--- config.mk ---
export PLATFORM = asap7
export DESIGN_NAME = sdf_r2_stage1
export DESIGN_NICKNAME = d
export VERILOG_FILES = /design/src/rtl/fft_pkg.sv /design/src/rtl/sdf_r2_bf1.sv /design/src/rtl/sdf_r2_stage1.sv
export SDC_FILE = /design/constraint.sdc
export NUM_CORES = 1
export LEC_CHECK = 0
export ABC_AREA = 1
export BUFFER_PORTS_ARGS = -buffer_cell BUFx2_ASAP7_75t_R
export CAP_MARGIN = 10
export CORE_ASPECT_RATIO = 1.4
export CORE_MARGIN = 1.5
export CORE_UTILIZATION = 39
export CORNER = BC
export DETAILED_ROUTE_END_ITERATION = 10
export HOLD_SLACK_MARGIN = 12.0
export PLACE_DENSITY = 0.6
export SETUP_SLACK_MARGIN = 10.0
export SLEW_MARGIN = 25
export SYNTH_ARGS = -nofsm -noshare
export SYNTH_HDL_FRONTEND = slang
export SYNTH_SLANG_ARGS = --single-unit
--- constraint.sdc ---
# times in ps, capacitances in fF
create_clock -name clk -period 419 [get_ports clk]
set_input_delay 41.9 -clock clk [delete_from_list [all_inputs] [get_ports clk]]
set_output_delay 41.9 -clock clk [all_outputs]
set_load 10 [all_outputs]
--- src/rtl/fft_pkg.sv ---
// Shared definitions for the 32-point SDF FFT pipeline: frame geometry,
// sample widths, stage FSM states and the bin-index bit reversal.
package fft_pkg;

  localparam int N     = 32;
  localparam int LOG2N = 5;
  localparam int IN_W  = 17;
  localparam int OUT_W = IN_W + 1;

  typedef enum logic [1:0] {
    IDLE = 2'd0,
    HEAD = 2'd1,
    TAIL = 2'd2
  } state_t;

  // Reverses the low w bits of v; bits at and above w come back as zero.
  function automatic logic [31:0] bit_reverse(input logic [31:0] v, input int unsigned w);
    logic [31:0] r;
    r = '0;
    for (int unsigned i = 0; i < 32; i++) begin
      if (i < w) r[i] = v[5'(w - 1 - i)];
    end
    return r;
  endfunction

endpackage

--- src/rtl/sdf_r2_bf1.sv ---
// Radix-2 butterfly core: sign-extends the new sample and forms
// new+delayed and delayed-new at full output width.
module sdf_r2_bf1 #(
  parameter int IN_W  = 17,
  parameter int OUT_W = IN_W + 1
) (
  input  logic signed [IN_W-1:0]  a_r,
  input  logic signed [IN_W-1:0]  a_i,
  input  logic signed [OUT_W-1:0] d_r,
  input  logic signed [OUT_W-1:0] d_i,
  output logic signed [OUT_W-1:0] ext_r,
  output logic signed [OUT_W-1:0] ext_i,
  output logic signed [OUT_W-1:0] sum_r,
  output logic signed [OUT_W-1:0] sum_i,
  output logic signed [OUT_W-1:0] diff_r,
  output logic signed [OUT_W-1:0] diff_i
);

  always_comb begin
    ext_r  = OUT_W'(a_r);
    ext_i  = OUT_W'(a_i);
    sum_r  = ext_r + d_r;
    sum_i  = ext_i + d_i;
    diff_r = d_r - ext_r;
    diff_i = d_i - ext_i;
  end

endmodule

--- src/rtl/sdf_r2_stage1.sv ---
// Final radix-2 SDF stage: registers the upstream sample, pairs it through a
// 1-deep feedback delay and emits sum then difference in bit-reversed order.
module sdf_r2_stage1 #(
  parameter int N     = fft_pkg::N,
  parameter int IN_W  = fft_pkg::IN_W,
  parameter int OUT_W = IN_W + 1
) (
  input  logic                    clk,
  input  logic                    rst,
  input  logic                    in_valid,
  input  logic signed [IN_W-1:0]  in_r,
  input  logic signed [IN_W-1:0]  in_i,
  output logic                    out_valid,
  output logic signed [OUT_W-1:0] out_r,
  output logic signed [OUT_W-1:0] out_i,
  output logic [$clog2(N)-1:0]    out_idx,
  output logic                    frame_done
);

  import fft_pkg::*;

  localparam int LW = $clog2(N);

  logic                    a_vld;
  logic signed [IN_W-1:0]  a_r, a_i;
  logic signed [OUT_W-1:0] d_r, d_i;
  logic                    pend;
  state_t                  state;
  logic [LW-1:0]           in_cnt, out_cnt;

  logic signed [OUT_W-1:0] ext_r, ext_i, sum_r, sum_i, diff_r, diff_i;
  logic                    emit;
  logic signed [OUT_W-1:0] emit_r, emit_i;

  sdf_r2_bf1 #(
    .IN_W  (IN_W),
    .OUT_W (OUT_W)
  ) u_bf1 (
    .a_r    (a_r),
    .a_i    (a_i),
    .d_r    (d_r),
    .d_i    (d_i),
    .ext_r  (ext_r),
    .ext_i  (ext_i),
    .sum_r  (sum_r),
    .sum_i  (sum_i),
    .diff_r (diff_r),
    .diff_i (diff_i)
  );

  // A tail can never arrive while a difference is pending, so the two
  // output sources are mutually exclusive.
  always_comb begin
    emit   = 1'b0;
    emit_r = '0;
    emit_i = '0;
    if (state == TAIL && a_vld) begin
      emit   = 1'b1;
      emit_r = sum_r;
      emit_i = sum_i;
    end else if (pend) begin
      emit   = 1'b1;
      emit_r = d_r;
      emit_i = d_i;
    end
  end

  always_ff @(posedge clk) begin
    if (rst) begin
      a_vld      <= 1'b0;
      a_r        <= '0;
      a_i        <= '0;
      d_r        <= '0;
      d_i        <= '0;
      pend       <= 1'b0;
      state      <= IDLE;
      in_cnt     <= '0;
      out_cnt    <= '0;
      out_valid  <= 1'b0;
      out_r      <= '0;
      out_i      <= '0;
      out_idx    <= '0;
      frame_done <= 1'b0;
    end else begin
      a_vld <= in_valid;
      a_r   <= in_r;
      a_i   <= in_i;

      if (pend) pend <= 1'b0;

      case (state)
        IDLE, HEAD: begin
          if (a_vld) begin
            d_r    <= ext_r;
            d_i    <= ext_i;
            in_cnt <= (state == IDLE) ? LW'(1) : in_cnt + LW'(1);
            state  <= TAIL;
          end
        end
        TAIL: begin
          if (a_vld) begin
            d_r    <= diff_r;
            d_i    <= diff_i;
            pend   <= 1'b1;
            in_cnt <= in_cnt + LW'(1);
            state  <= (in_cnt == LW'(N - 1)) ? IDLE : HEAD;
          end
        end
        default: state <= IDLE;
      endcase

      out_valid  <= emit;
      frame_done <= 1'b0;
      if (emit) begin
        out_r      <= emit_r;
        out_i      <= emit_i;
        out_idx    <= LW'(bit_reverse(32'(out_cnt), LW));
        out_cnt    <= (out_cnt == LW'(N - 1)) ? '0 : out_cnt + LW'(1);
        frame_done <= (out_cnt == LW'(N - 1));
      end
    end
  end

endmodule

Word level (Yosys, flattened, before mapping)
Cells that the tools add are included.
{"block": "word_totals", "register_bits": 127, "in_bits": 37, "out_inout_bits": 43, "wordCells": 58}
{"block": "classes", "add_sub_neg": 6, "eq_ne": 6, "mux": 22, "n_bitwise": 2, "n_reduce_logical": 8}
{"op": "18-bit two-way mux", "count": 8}
{"op": "18-bit case mux with 2 select lines", "count": 2}
{"op": "17-bit by 18-bit adder with 18-bit output", "count": 2}
{"op": "18-bit by 17-bit subtractor with 18-bit output", "count": 2}
{"op": "5-bit two-way mux", "count": 4}
{"op": "5-bit by 1-bit adder with 5-bit output (second input constant)", "count": 2}
{"op": "5-bit equality test (second input constant)", "count": 2}
{"op": "5-bit case mux with 2 select lines", "count": 1}
{"op": "2-bit OR reduction", "count": 3}
{"op": "1-bit two-way mux", "count": 4}
{"op": "2-bit two-way mux", "count": 2}
{"op": "2-bit != test (second input constant)", "count": 2}
{"op": "2-bit case mux with 2 select lines", "count": 1}
{"op": "3-bit AND reduction", "count": 1}
{"op": "2-bit by 1-bit equality test with 1-bit output (second input constant)", "count": 1}
{"op": "2-bit equality test (second input constant)", "count": 1}
{"op": "2-bit zero test", "count": 1}
{"op": "1-bit NOT", "count": 2}
{"op": "2-bit AND reduction", "count": 1}
{"op": "2-bit nonzero test", "count": 1}
{"op": "1-bit logical AND", "count": 1}

Longest topological paths before layout
Gate-level depths: netlist (run 1).
{"block": "depth", "word_depth": 5, "ltp_mapped": 14, "ltp_nobuf": 14}

Hierarchy
From an unflattened synthesis (run 1), not the netlist that was laid out.
{"block": "unflattened", "hier_cells": 1509, "area_unflattened_um2": 163.544}
{"mod": "sdf_r2_stage1", "instances": 1, "cells_per_inst": 752, "area_each_um2": 88.851, "seq_area_each_um2": 37.033}
{"mod": "sdf_r2_bf1", "instances": 1, "cells_per_inst": 757, "area_each_um2": 74.693, "seq_area_each_um2": 0.000}

Least setup slack after synthesis (run 1)
No wires, ideal clock.
{"block": "synth_path", "kind": "register to register", "from": "reg d_r[0]", "to": "reg d_r[12]", "setup_time_ps": 14.1, "t_arrival_ps": 231.1, "slack_ps": 173.9, "stages_incl_launch_ff": 15, "path_buffers": 0, "synth_period_minus_slack_ps": 245.1, "cell_sequence": "DFFHQNx1 -> INVx1 -> OR2x2 -> INVx1 -> FAx1 -> INVx1 -> MAJx2 -> OAI21x1 -> INVx1 -> NOR2x1 -> OAI21x1 -> NAND2x1 -> XOR2x2 -> OAI21x1 -> AOI21x1"}
{"block": "synth_between", "elab_chain_len": 3}
{"element": "start: declaration", "line_no": "sdf_r2_stage1.sv:26", "text": "logic signed [OUT_W-1:0] d_r, d_i;"}
{"element": "start signal: assignment", "line_no": "sdf_r2_stage1.sv:94", "text": "d_r <= ext_r;"}
{"element": "start signal: assignment", "line_no": "sdf_r2_stage1.sv:102", "text": "d_r <= diff_r;"}
{"element": "18-bit by 17-bit subtractor with 18-bit output", "line_no": "sdf_r2_bf1.sv:24", "text": "diff_r = d_r - ext_r;"}
{"element": "18-bit two-way mux", "line_no": "sdf_r2_stage1.sv:101", "text": "if (a_vld) begin"}
{"element": "18-bit case mux with 2 select lines", "line_no": "sdf_r2_stage1.sv:91", "text": "case (state)"}
No other way between the ends. The select of a mux whose other input is x is not followed.
A chain may end at the register's enable or synchronous reset.

Final worst setup path (run 1)
{"block": "layout_path", "from": "reg state[1]", "to": "reg out_cnt[4]"}
{"block": "layout_between", "elab_chain_len": 3}
{"element": "start: declaration", "line_no": "sdf_r2_stage1.sv:28", "text": "state_t state;"}
{"element": "start signal: assignment", "line_no": "sdf_r2_stage1.sv:106", "text": "state <= (in_cnt == LW'(N - 1)) ? IDLE : HEAD;"}
{"element": "2-bit equality test", "line_no": "sdf_r2_stage1.sv:57", "text": "if (state == TAIL && a_vld) begin"}
{"element": "1-bit logical AND", "line_no": "sdf_r2_stage1.sv:57"}
{"element": "1-bit two-way mux", "line_no": "sdf_r2_stage1.sv:57"}
{"element": "end signal: assignment", "line_no": "sdf_r2_stage1.sv:118", "text": "out_cnt <= (out_cnt == LW'(N - 1)) ? '0 : out_cnt + LW'(1);"}
{"element": "end: declaration", "line_no": "sdf_r2_stage1.sv:29", "text": "logic [LW-1:0] in_cnt, out_cnt;"}
No other way between the ends.

==> run metrics, run 1 <==
outcome=complete, no violations; area leader, netlist=DFFHQNx1; Post-synth top flop=DFFHQNx1; slowest CP cell=NOR2x2; commonest cells in the netlist=INVx1, NAND2x1, DFFHQNx1; crit path buf inv count=2; # hold bufs at CTS=70; Final GP Congestion=between 0.5 and 0.6; Top delay family on crit path=simple AND/OR/NAND/NOR gates; Root Buffer=BUFx8; GRT Resource Usage Total=roughly 8.4%; diode count=0; number of setup violations in the final report=0; worst r2r path cells=11; Post-DP HPWL=2.601 mm; cell area after layout=167.7 µm²; number of remaining DRC errors=0; via count=10683; Clock Skew=6.305 ps; ANT nets after route=0; P&R area growth vs syn=14.61%; Pwr Density=about 10000 nW/µm²; Max VDD drop=between 4 and 5 mV; Tmin final=318.8 ps; placed instance area=153.9 µm²; reg2reg setup slack=100 ps; Filler Cell Count=1965; FFs w/ async S/R, synth=0%; Worst Tran Pin Value=186.2 ps; CP Max Fanout=22; largest net degree at the start of global routing=47; final net count=1468; CTS tree=done; startpoint types=register; Slew HR=41.80%; Sink Count=~130; Synth warnings=1; Core Area=369.9 µm²; vias in the first global route=a little over 10000; final cycle utilization of the critical path=76.08%; share of cells above drive strength 1=31.13%; first-pass GRT wire length=around 5.3 mm; WS Path Type=register to register; Ports=80; CTS Buffer Depth=2; Syn Nets=approximately 1300; latest clock arrival within the worst-skew pair=61 ps; WHS Endpoint=a_r[7]$_SDFF_PP0_; Mapped Area=between 100 and 150 µm²; row count=84; IO Port Bufs=79; top post-synthesis cells by area=DFFHQNx1, AOI21x1, OAI21x1; area share of the largest cell type after synthesis=about a quarter; H-tree Lvls=4; crit path DAT=370 ps; DP Worst Slack=slightly below 100 ps; total grt overflow=0; post_cts resized=0; Die Height=25.92 µm; cells after synthesis=approximately 1300; Finished Core Util=45.34%; RSZ-0062 raised after global routing=false; final slew viol count=0; Syn Area/Cell=0.1126 µm²; Hold Crit Start=in_r[7]; Crit Reg-Reg Endpoint=out_cnt[4]$_SDFFE_PP0P_; WL/cell=2.123 µm; critical path's largest stage delay=55 ps; Setup Buffers After CTS=0; final worst setup slack=100.2 ps; CP endpoint kind=register; Clock Pin Slew Worst Setup and Hold Paths=10 ps; WHS Path Cells=4; Crit path required time=470 ps; min-delay worst type=input port to register; Via density=6.648; Cell variety after synth=34; DIE AREA=502.0 µm²; sequential share of the synthesized area=25.31%; CP most frequent cell=NOR2x1; final hold vios=0; Static Leakage=0.1136 µW; #FFs+latches synth=127; r2r startpoint=state[1]$_SDFFE_PP0P_; fmax=~3100 MHz; TritonCTS buffer count=17; First DRT Iteration DRCs=132; drt first pass iters=4; routed wire length=3.412 mm; Horiz. Die Dim=approximately 19 µm; max cap viols=0; Setup TNS=0 ps; most common cell in the netlist=INVx1; initial core utilization=39.56%; critical-path cell list=INVx2 > NAND2x1 > NOR2x1 > NOR2x2 > NOR2x1 > AND2x2 > NAND2x1 > NOR2x1 > INVx1 > OA21x2 > OA21x2
==> power breakdown <==
part	leakage, µW	internal [µW]	total (µW)	switching, µW
Combinational	0.0843	184	432	248
Sequential	0.0207	483	510	27.1
Clock	0.00864	585	815	230
==> layout make-up <==
type / instances / area, µm² / area share, %
tap: 168 / 4.899 / 2.921
sequential: 127 / 37.03 / 22.08
clock inverter: 2 / 0.1750 / 0.1043
multi-input combinational: 910 / 95.92 / 57.20
clock buffer: 29 / 8.486 / 5.060
timing repair buffer: 161 / 11.91 / 7.104
inverter: 210 / 9.258 / 5.521
==> metal layers <==
layer / global-route usage, % / wire, µm / share of wire, % / vias up
M1: - / - / - / 4372
M2: 16.79 / 1224 / 36 / 5837
M3: 19.58 / 1908 / 56 / 393
M4: 1.584 / 184 / 5.4 / 81
M5: 2.218 / 95 / 2.8 / 0
M6: 0 / 0 / 0 / 0
M7: 0 / 0 / 0 / -
==> cell usage in the layout, fill, tap and decap left out, types with 45 or more instances in the layout <==
master / instances
BUFx2: 151
INVx1: 206
NOR2x1: 121
OAI21x1: 103
XOR2x2: 57
AOI21x1: 126
NAND2x1: 135
AND2x2: 108
DFFHQNx1: 127
AO21x1: 118
OA21x2: 45
==> stage by stage <==
stage          power, µW  instances  hold slack [ps]
3_5_place_dp       940.1       1506            41.03
3_3_place_gp       939.2       1506            40.51
5_1_grt             1800       1607            13.32
6_report            1758       1607            15.80
4_1_cts             1767       1607            12.78
2_1_floorplan      892.3       1299            39.47
==> registers in the layout, summed over array words and instances, names as in the netlist <==
| register | cells |
|---|---|
| a_i | 17 |
| a_r | 17 |
| a_vld | 1 |
| d_i | 18 |
| d_r | 18 |
| frame_done | 1 |
| in_cnt | 5 |
| out_cnt | 5 |
| out_i | 18 |
| out_idx | 5 |
| out_r | 18 |
| out_valid | 1 |
| pend | 1 |
| state | 2 |
==> how the worst max path moves through the flow <==
stage                           from                       to  slack [ps]  cells after the start
2_1_floorplan    d_r[0]$_SDFFE_PP0P_     d_r[12]$_SDFFE_PP0P_         174                     14
3_3_place_gp   state[1]$_SDFFE_PP0P_  out_cnt[4]$_SDFFE_PP0P_         102                     11
6_report       state[1]$_SDFFE_PP0P_  out_cnt[4]$_SDFFE_PP0P_         100                     11
5_1_grt        state[1]$_SDFFE_PP0P_  out_cnt[4]$_SDFFE_PP0P_          87                     11
3_5_place_dp   state[1]$_SDFFE_PP0P_  out_cnt[4]$_SDFFE_PP0P_          98                     11
4_1_cts        state[1]$_SDFFE_PP0P_  out_cnt[4]$_SDFFE_PP0P_         100                     11
==> kinds of logic after synthesis <==
group                    count (synthesis)  share of synthesized area (%)
AND/OR/NAND/NOR                        410                          25.57
flip-flops                             127                          25.31
AO/OA/AOI/OAI                          415                          30.72
XOR/XNOR                                71                          7.813
buffers and inverters                  262                          9.128
adder cells (fa/ha/maj)                 14                          1.455
==> tightest hold or removal path: stages <==
cell,delay (ps)
BUFx2,10
BUFx2,12
BUFx2,12
AND2x2,12
Note: power is estimated with default switching activity, not from simulation.
==> run 2: changes to the inputs <==
--- a/config.mk
+++ b/config.mk
@@ -5,7 +5,7 @@
 export SDC_FILE = /design/constraint.sdc
 export NUM_CORES = 1
 export LEC_CHECK = 0
-export ABC_AREA = 1
+export ABC_AREA = 0
 export BUFFER_PORTS_ARGS = -buffer_cell BUFx2_ASAP7_75t_R
 export CAP_MARGIN = 10
 export CORE_ASPECT_RATIO = 1.4
==> constraint.sdc (replaced) <==
# times in ps, capacitances in fF
create_clock -name clk -period 320 [get_ports clk]
set_input_delay 32 -clock clk [delete_from_list [all_inputs] [get_ports clk]]
set_output_delay 32 -clock clk [all_outputs]
set_load 10 [all_outputs]
==> run 2 against run 1 <==
Global-route usage shrank 0.073 points; cell count shrank 10%; synthesized area shrank 5.7%; worst hold slack gained 3.0 ps; non-clock buffer count grew 40; clock skew shrank 1.8 ps; routed wire length shrank 2.5%; core utilization grew 0.61 points; worst setup slack lost 53 ps; sequential share of layout area grew 1.1 points; sequential power grew 34%.
==> run metrics, run 2 <==
Core Area=about 350 µm²; Slew HR=55.56%; number of setup violations in the final report=0; final net count=approximately 1300; commonest cells after routing, fill and taps aside=BUFx2, DFFHQNx1, INVx1, AND2x2, OA21x2; CTS tree=done; Post-DP HPWL=2.415 mm; outcome=complete, no violations; slowest CP cell=DFFHQNx1; Crit path required time=364 ps; sequential share of the synthesized area=roughly 27%; Setup Buffers After CTS=0; H-tree Lvls=4; Setup TNS=0 ps; final cycle utilization of the critical path=85.28%; Mapped Area=138.0 µm²; Final GP Congestion=0.5771; CP Max Fanout=7; startpoint types=register; # hold bufs at CTS=105; GRT Resource Usage Total=under 10%; via count=~11000; drt first pass iters=4; Via density=between 7 and 8; FFs w/ async S/R, synth=0%; largest net degree at the start of global routing=between 40 and 50; Horiz. Die Dim=around 19 µm; fmax=3664 MHz; CTS Buffer Depth=2; Worst Tran Pin Value=approximately 140 ps; Synth warnings=1; Clock Pin Slew Worst Setup and Hold Paths=10 ps; Static Leakage=0.1117 µW; Cell variety after synth=42; WS Path Type=register to register; TritonCTS buffer count=17; Syn Nets=1159; P&R area growth vs syn=15.62%; min-delay worst type=input port to register; crit path DAT=roughly 320 ps; DP Worst Slack=52.49 ps; area leader, netlist=DFFHQNx1; #FFs+latches synth=127; CP endpoint kind=register; Post-synth top flop=DFFHQNx1; Tmin final=272.9 ps; latest clock arrival within the worst-skew pair=about 60 ps; final slew viol count=0; cells after synthesis=around 1100; Die Height=25.25 µm; critical-path cell list=INVx1 > FAx1 > MAJx2 > MAJx2 > OA211x2 > OR5x1 > AND3x2 > XNOR2x1 > AOI211x1; Clock Skew=4.531 ps; Ports=80; initial core utilization=between 30% and 40%; most common cell in the netlist=DFFHQNx1; first-pass GRT wire length=slightly above 5 mm; total grt overflow=0; final worst setup slack=47.09 ps; Root Buffer=BUFx8; row count=81; First DRT Iteration DRCs=180; RSZ-0062 raised after global routing=false; share of cells above drive strength 1=50.67%; final hold vios=0; ANT nets after route=0; number of remaining DRC errors=0; post_cts resized=0; WL/cell=2.311 µm; diode count=0; Sink Count=127; vias in the first global route=about 9800; commonest non-fill, non-tap cell in the layout=BUFx2; area share of the largest cell type after synthesis=26.84%; commonest cells in the netlist=DFFHQNx1, INVx1, AND2x2; max cap viols=0; Syn Area/Cell=0.1234 µm²; CP most frequent cell=MAJx2; critical path's largest stage delay=about 54 ps; routed wire length=3.326 mm; Max VDD drop=6.715 mV; top post-synthesis cells by area=DFFHQNx1, AND2x2, XNOR2x2; DIE AREA=477.2 µm²; Pwr Density=approximately 14000 nW/µm²; IO Port Bufs=79
run 2: cell count changes after synthesis, sizes merged, moves of 40 or more:
| cell | before | now |
|---|---|---|
| NAND2 | 142 | 56 |
| OR3 | 0 | 40 |
| OAI21 | 103 | 21 |
| AO21 | 118 | 53 |
| OR2 | 6 | 60 |
| INV | 210 | 120 |
| AOI21 | 126 | 29 |
| XOR2 | 60 | 14 |
| XNOR2 | 11 | 66 |
| OA211 | 4 | 60 |
| NOR2 | 125 | 20 |
run 2: path summary, 6_finish.rpt:
kind / startpoint / endpoint / slack [ps] / depth (start not counted)
max reg2reg: d_i[1]$_SDFFE_PP0P_ / out_i[16]$_SDFFE_PP0P_ / 47 / 9
min reg2reg: in_cnt[2]$_SDFFE_PP0P_ / in_cnt[2]$_SDFFE_PP0P_ / 41 / 1
min: in_i[15] / a_i[15]$_SDFF_PP0_ / 19 / 5
max: d_i[1]$_SDFFE_PP0P_ / out_i[16]$_SDFFE_PP0P_ / 47 / 9
run 2: cell type report:
cell class / instances / area, µm²
repair buffers: 201 / 14.96
flip-flops and latches: 127 / 37.03
clock inverters: 5 / 0.3645
fillers: 1870 / 187.7
multi-input cells: 797 / 89.52
clock buffers: 27 / 7.655
well taps: 162 / 4.724
inverters: 120 / 5.263
run 2: power breakdown:
group | internal, µW | switching, µW | total [µW]
logic | 256 | 252 | 508
registers | 633 | 51.9 | 685
clock network | 690 | 302 | 993
total | 1580 | 606 | 2190
run 2: cells by family after synthesis:
logic type	after synthesis	synth area share [%]
AND/OR/NAND/NOR	336	22.02
XOR/XNOR	80	9.468
adder cells (fa/ha/maj)	48	4.776
flip-flops	127	26.84
AO/OA/AOI/OAI	333	28.62
buffers and inverters	194	8.274
run 2: worst max-delay path: cells and delay by family, from the launching register on:
family | cells | cell delay, ps
AO/OA/AOI/OAI | 2 | 39
XOR/XNOR | 1 | 14
adder cells (fa/ha/maj) | 3 | 74
buffers and inverters | 1 | 22
flip-flops | 1 | 54
AND/OR/NAND/NOR | 2 | 49
run 2: routing by layer:
layer | GRT usage (%) | wire [µm] | vias up
M6 | 0 | 0 | 0
M3 | 18.81 | 1799 | 509
M4 | 2.051 | 232 | 71
M2 | 17.14 | 1210 | 5880
M7 | 0 | 0 | -
M1 | - | - | 4149
M5 | 2.119 | 84 | 0
run 2: metrics by stage:
step / cell area, µm² / hold slack [ps] / std cells / utilization [%] / power (µW)
floorplan: 138.0 / 34.15 / 1118 / - / 1131
global placement: 143.8 / 40.02 / 1302 / 41.43 / 1177
detailed placement: 143.8 / 40.13 / 1302 / 41.43 / 1179
CTS: 159.5 / 14.98 / 1439 / 45.94 / 2196
global route: 159.5 / 16.42 / 1439 / 45.94 / 2239
finish: 159.5 / 18.82 / 1439 / 45.94 / 2186
==> run 3: changes to the inputs <==
--- a/config.mk
+++ b/config.mk
@@ -15,7 +15,7 @@
 export DETAILED_ROUTE_END_ITERATION = 10
 export HOLD_SLACK_MARGIN = 12.0
 export PLACE_DENSITY = 0.6
-export SETUP_SLACK_MARGIN = 10.0
+export SETUP_SLACK_MARGIN = 50.0
 export SLEW_MARGIN = 25
 export SYNTH_ARGS = -nofsm -noshare
 export SYNTH_HDL_FRONTEND = slang
==> run 3 against run 2 <==
Die area is the same; combinational power is essentially flat; cell count is essentially flat; worst hold slack lost 0.12 ps; non-clock buffer count grew 1; largest cell class unchanged; worst setup slack gained 11 ps; register-to-register slack gained 11 ps; highest routed layer unchanged.
==> run metrics, run 3 (synthesis results as in run 2) <==
drt first pass iters=4; WS Path Type=register to register; fmax=3817 MHz; Worst Tran Pin Value=149.4 ps; CP Max Fanout=6; RSZ-0062 raised after global routing=false; Via density=about 7.3; diode count=0; largest net degree at the start of global routing=42; Crit path required time=364 ps; cell area after layout=approximately 160 µm²; Tmin final=about 260 ps; IO Port Bufs=79; CTS Buffer Depth=2; row count=81; Final GP Congestion=0.5771; GRT Resource Usage Total=8.345%; Final Power=around 2200 µW; outcome=complete, no violations; Setup TNS=0 ps; Max VDD drop=roughly 6.7 mV; min-delay worst type=input port to register; CP most frequent cell=MAJx2; placed instance area=143.8 µm²; Pwr Density=13700 nW/µm²; total grt overflow=0; ANT nets after route=0; commonest non-fill, non-tap cell in the layout=BUFx2; WL/cell=2.310 µm; number of setup violations in the final report=0; Root Buffer=BUFx8; CP endpoint kind=register; Clock Skew=4.647 ps; max cap viols=0; crit path buf inv count=1; TritonCTS buffer count=17; final hold vios=0; First DRT Iteration DRCs=220; share of cells above drive strength 1=50.86%; first-pass GRT wire length=5.140 mm; Die Height=25.25 µm; final cycle utilization of the critical path=81.87%; Clock Pin Slew Worst Setup and Hold Paths=about 9.8 ps; H-tree Lvls=4; Post-DP HPWL=between 2 and 2.5 mm; vias in the first global route=9774; CTS tree=done; via count=10555; Top delay family on crit path=adder cells; critical-path cell list=INVx1 > FAx1 > MAJx2 > MAJx2 > OA211x2 > OR5x1 > AND3x2 > XNOR2x1 > AOI211x1; final slew viol count=0; latest clock arrival within the worst-skew pair=roughly 60 ps; final net count=1306; number of remaining DRC errors=0; DIE AREA=477.2 µm²; P&R area growth vs syn=15.70%; initial core utilization=39.74%; Horiz. Die Dim=~19 µm; Ports=80; Static Leakage=0.1119 µW; Slew HR=53.33%; Core Area=347.2 µm²; critical path's largest stage delay=49 ps; crit path DAT=306 ps; routed wire length=3.327 mm; startpoint types=register; commonest cells after routing, fill and taps aside=BUFx2, DFFHQNx1, INVx1, AND2x2, OA21x2; Sink Count=about 130; slowest CP cell=DFFHQNx2
==> run 3: metal layers <==
layer	part of all wire [%]	routed length (µm)	track usage [%]
M5	2.6	85	2.111
M4	6.9	230	2.051
M2	36	1207	17.14
M3	54	1803	18.84
M7	0	0	0
M6	0	0	0
==> run 3: per-stage QoR <==
step	worst slack, ps	hold slack, ps	util (%)	instances
2_1_floorplan	64.40	34.15	-	1118
3_3_place_gp	54.25	40.02	41.43	1302
3_5_place_dp	52.49	40.13	41.43	1302
4_1_cts	53.96	14.98	45.95	1439
5_1_grt	50.95	16.42	45.98	1440
6_report	58.01	18.70	45.98	1440
==> run 3: power by group <==
group          leakage [µW]  internal (µW)  total (µW)  switching (µW)
logic                0.0832            257         509             252
clock network       0.00789            690         993             303
registers            0.0207            634         685            51.6
total                 0.112           1580        2190             606
==> run 3: worst reg2reg max path, delay by kind of cell (launching register included) <==
family	cells	stage delay [ps]
compound gates	2	39
fa+ha+maj	3	74
flops	1	49
simple gates	2	50
buf+inv	1	18
xor+xnor	1	15
==> run 3: cell type report <==
type                            count  area [µm²]
Sequential cell                   127       37.06
Timing Repair Buffer              202       15.05
Multi-Input combinational cell    797       89.52
Tap cell                          162       4.724
Inverter                          120       5.263
Clock inverter                      5      0.3645
Clock buffer                       27       7.655
Fill cell                        1875       187.6
==> run 3: what timing repair did <==
| action | CTS | global route |
|---|---|---|
| gates resized for setup | 1 | 1 |
| hold buffers | 105 | 0 |
| hold endpoints to repair | 35 | 0 |
| setup buffers | 0 | 1 |
| cloned | 0 | 0 |
| endpoints found under the setup margin | 1 | 2 |
==> run 3: final timing paths <==
kind,from,end,slack (ps),cells past startpoint
worst max-delay path,d_i[1]$_SDFFE_PP0P_,out_i[16]$_SDFFE_PP0P_,58,9
worst min-delay path,in_i[15],a_i[15]$_SDFF_PP0_,19,5
worst max register to register,d_i[1]$_SDFFE_PP0P_,out_i[16]$_SDFFE_PP0P_,58,9
worst min register to register,in_cnt[2]$_SDFFE_PP0P_,in_cnt[2]$_SDFFE_PP0P_,41,1
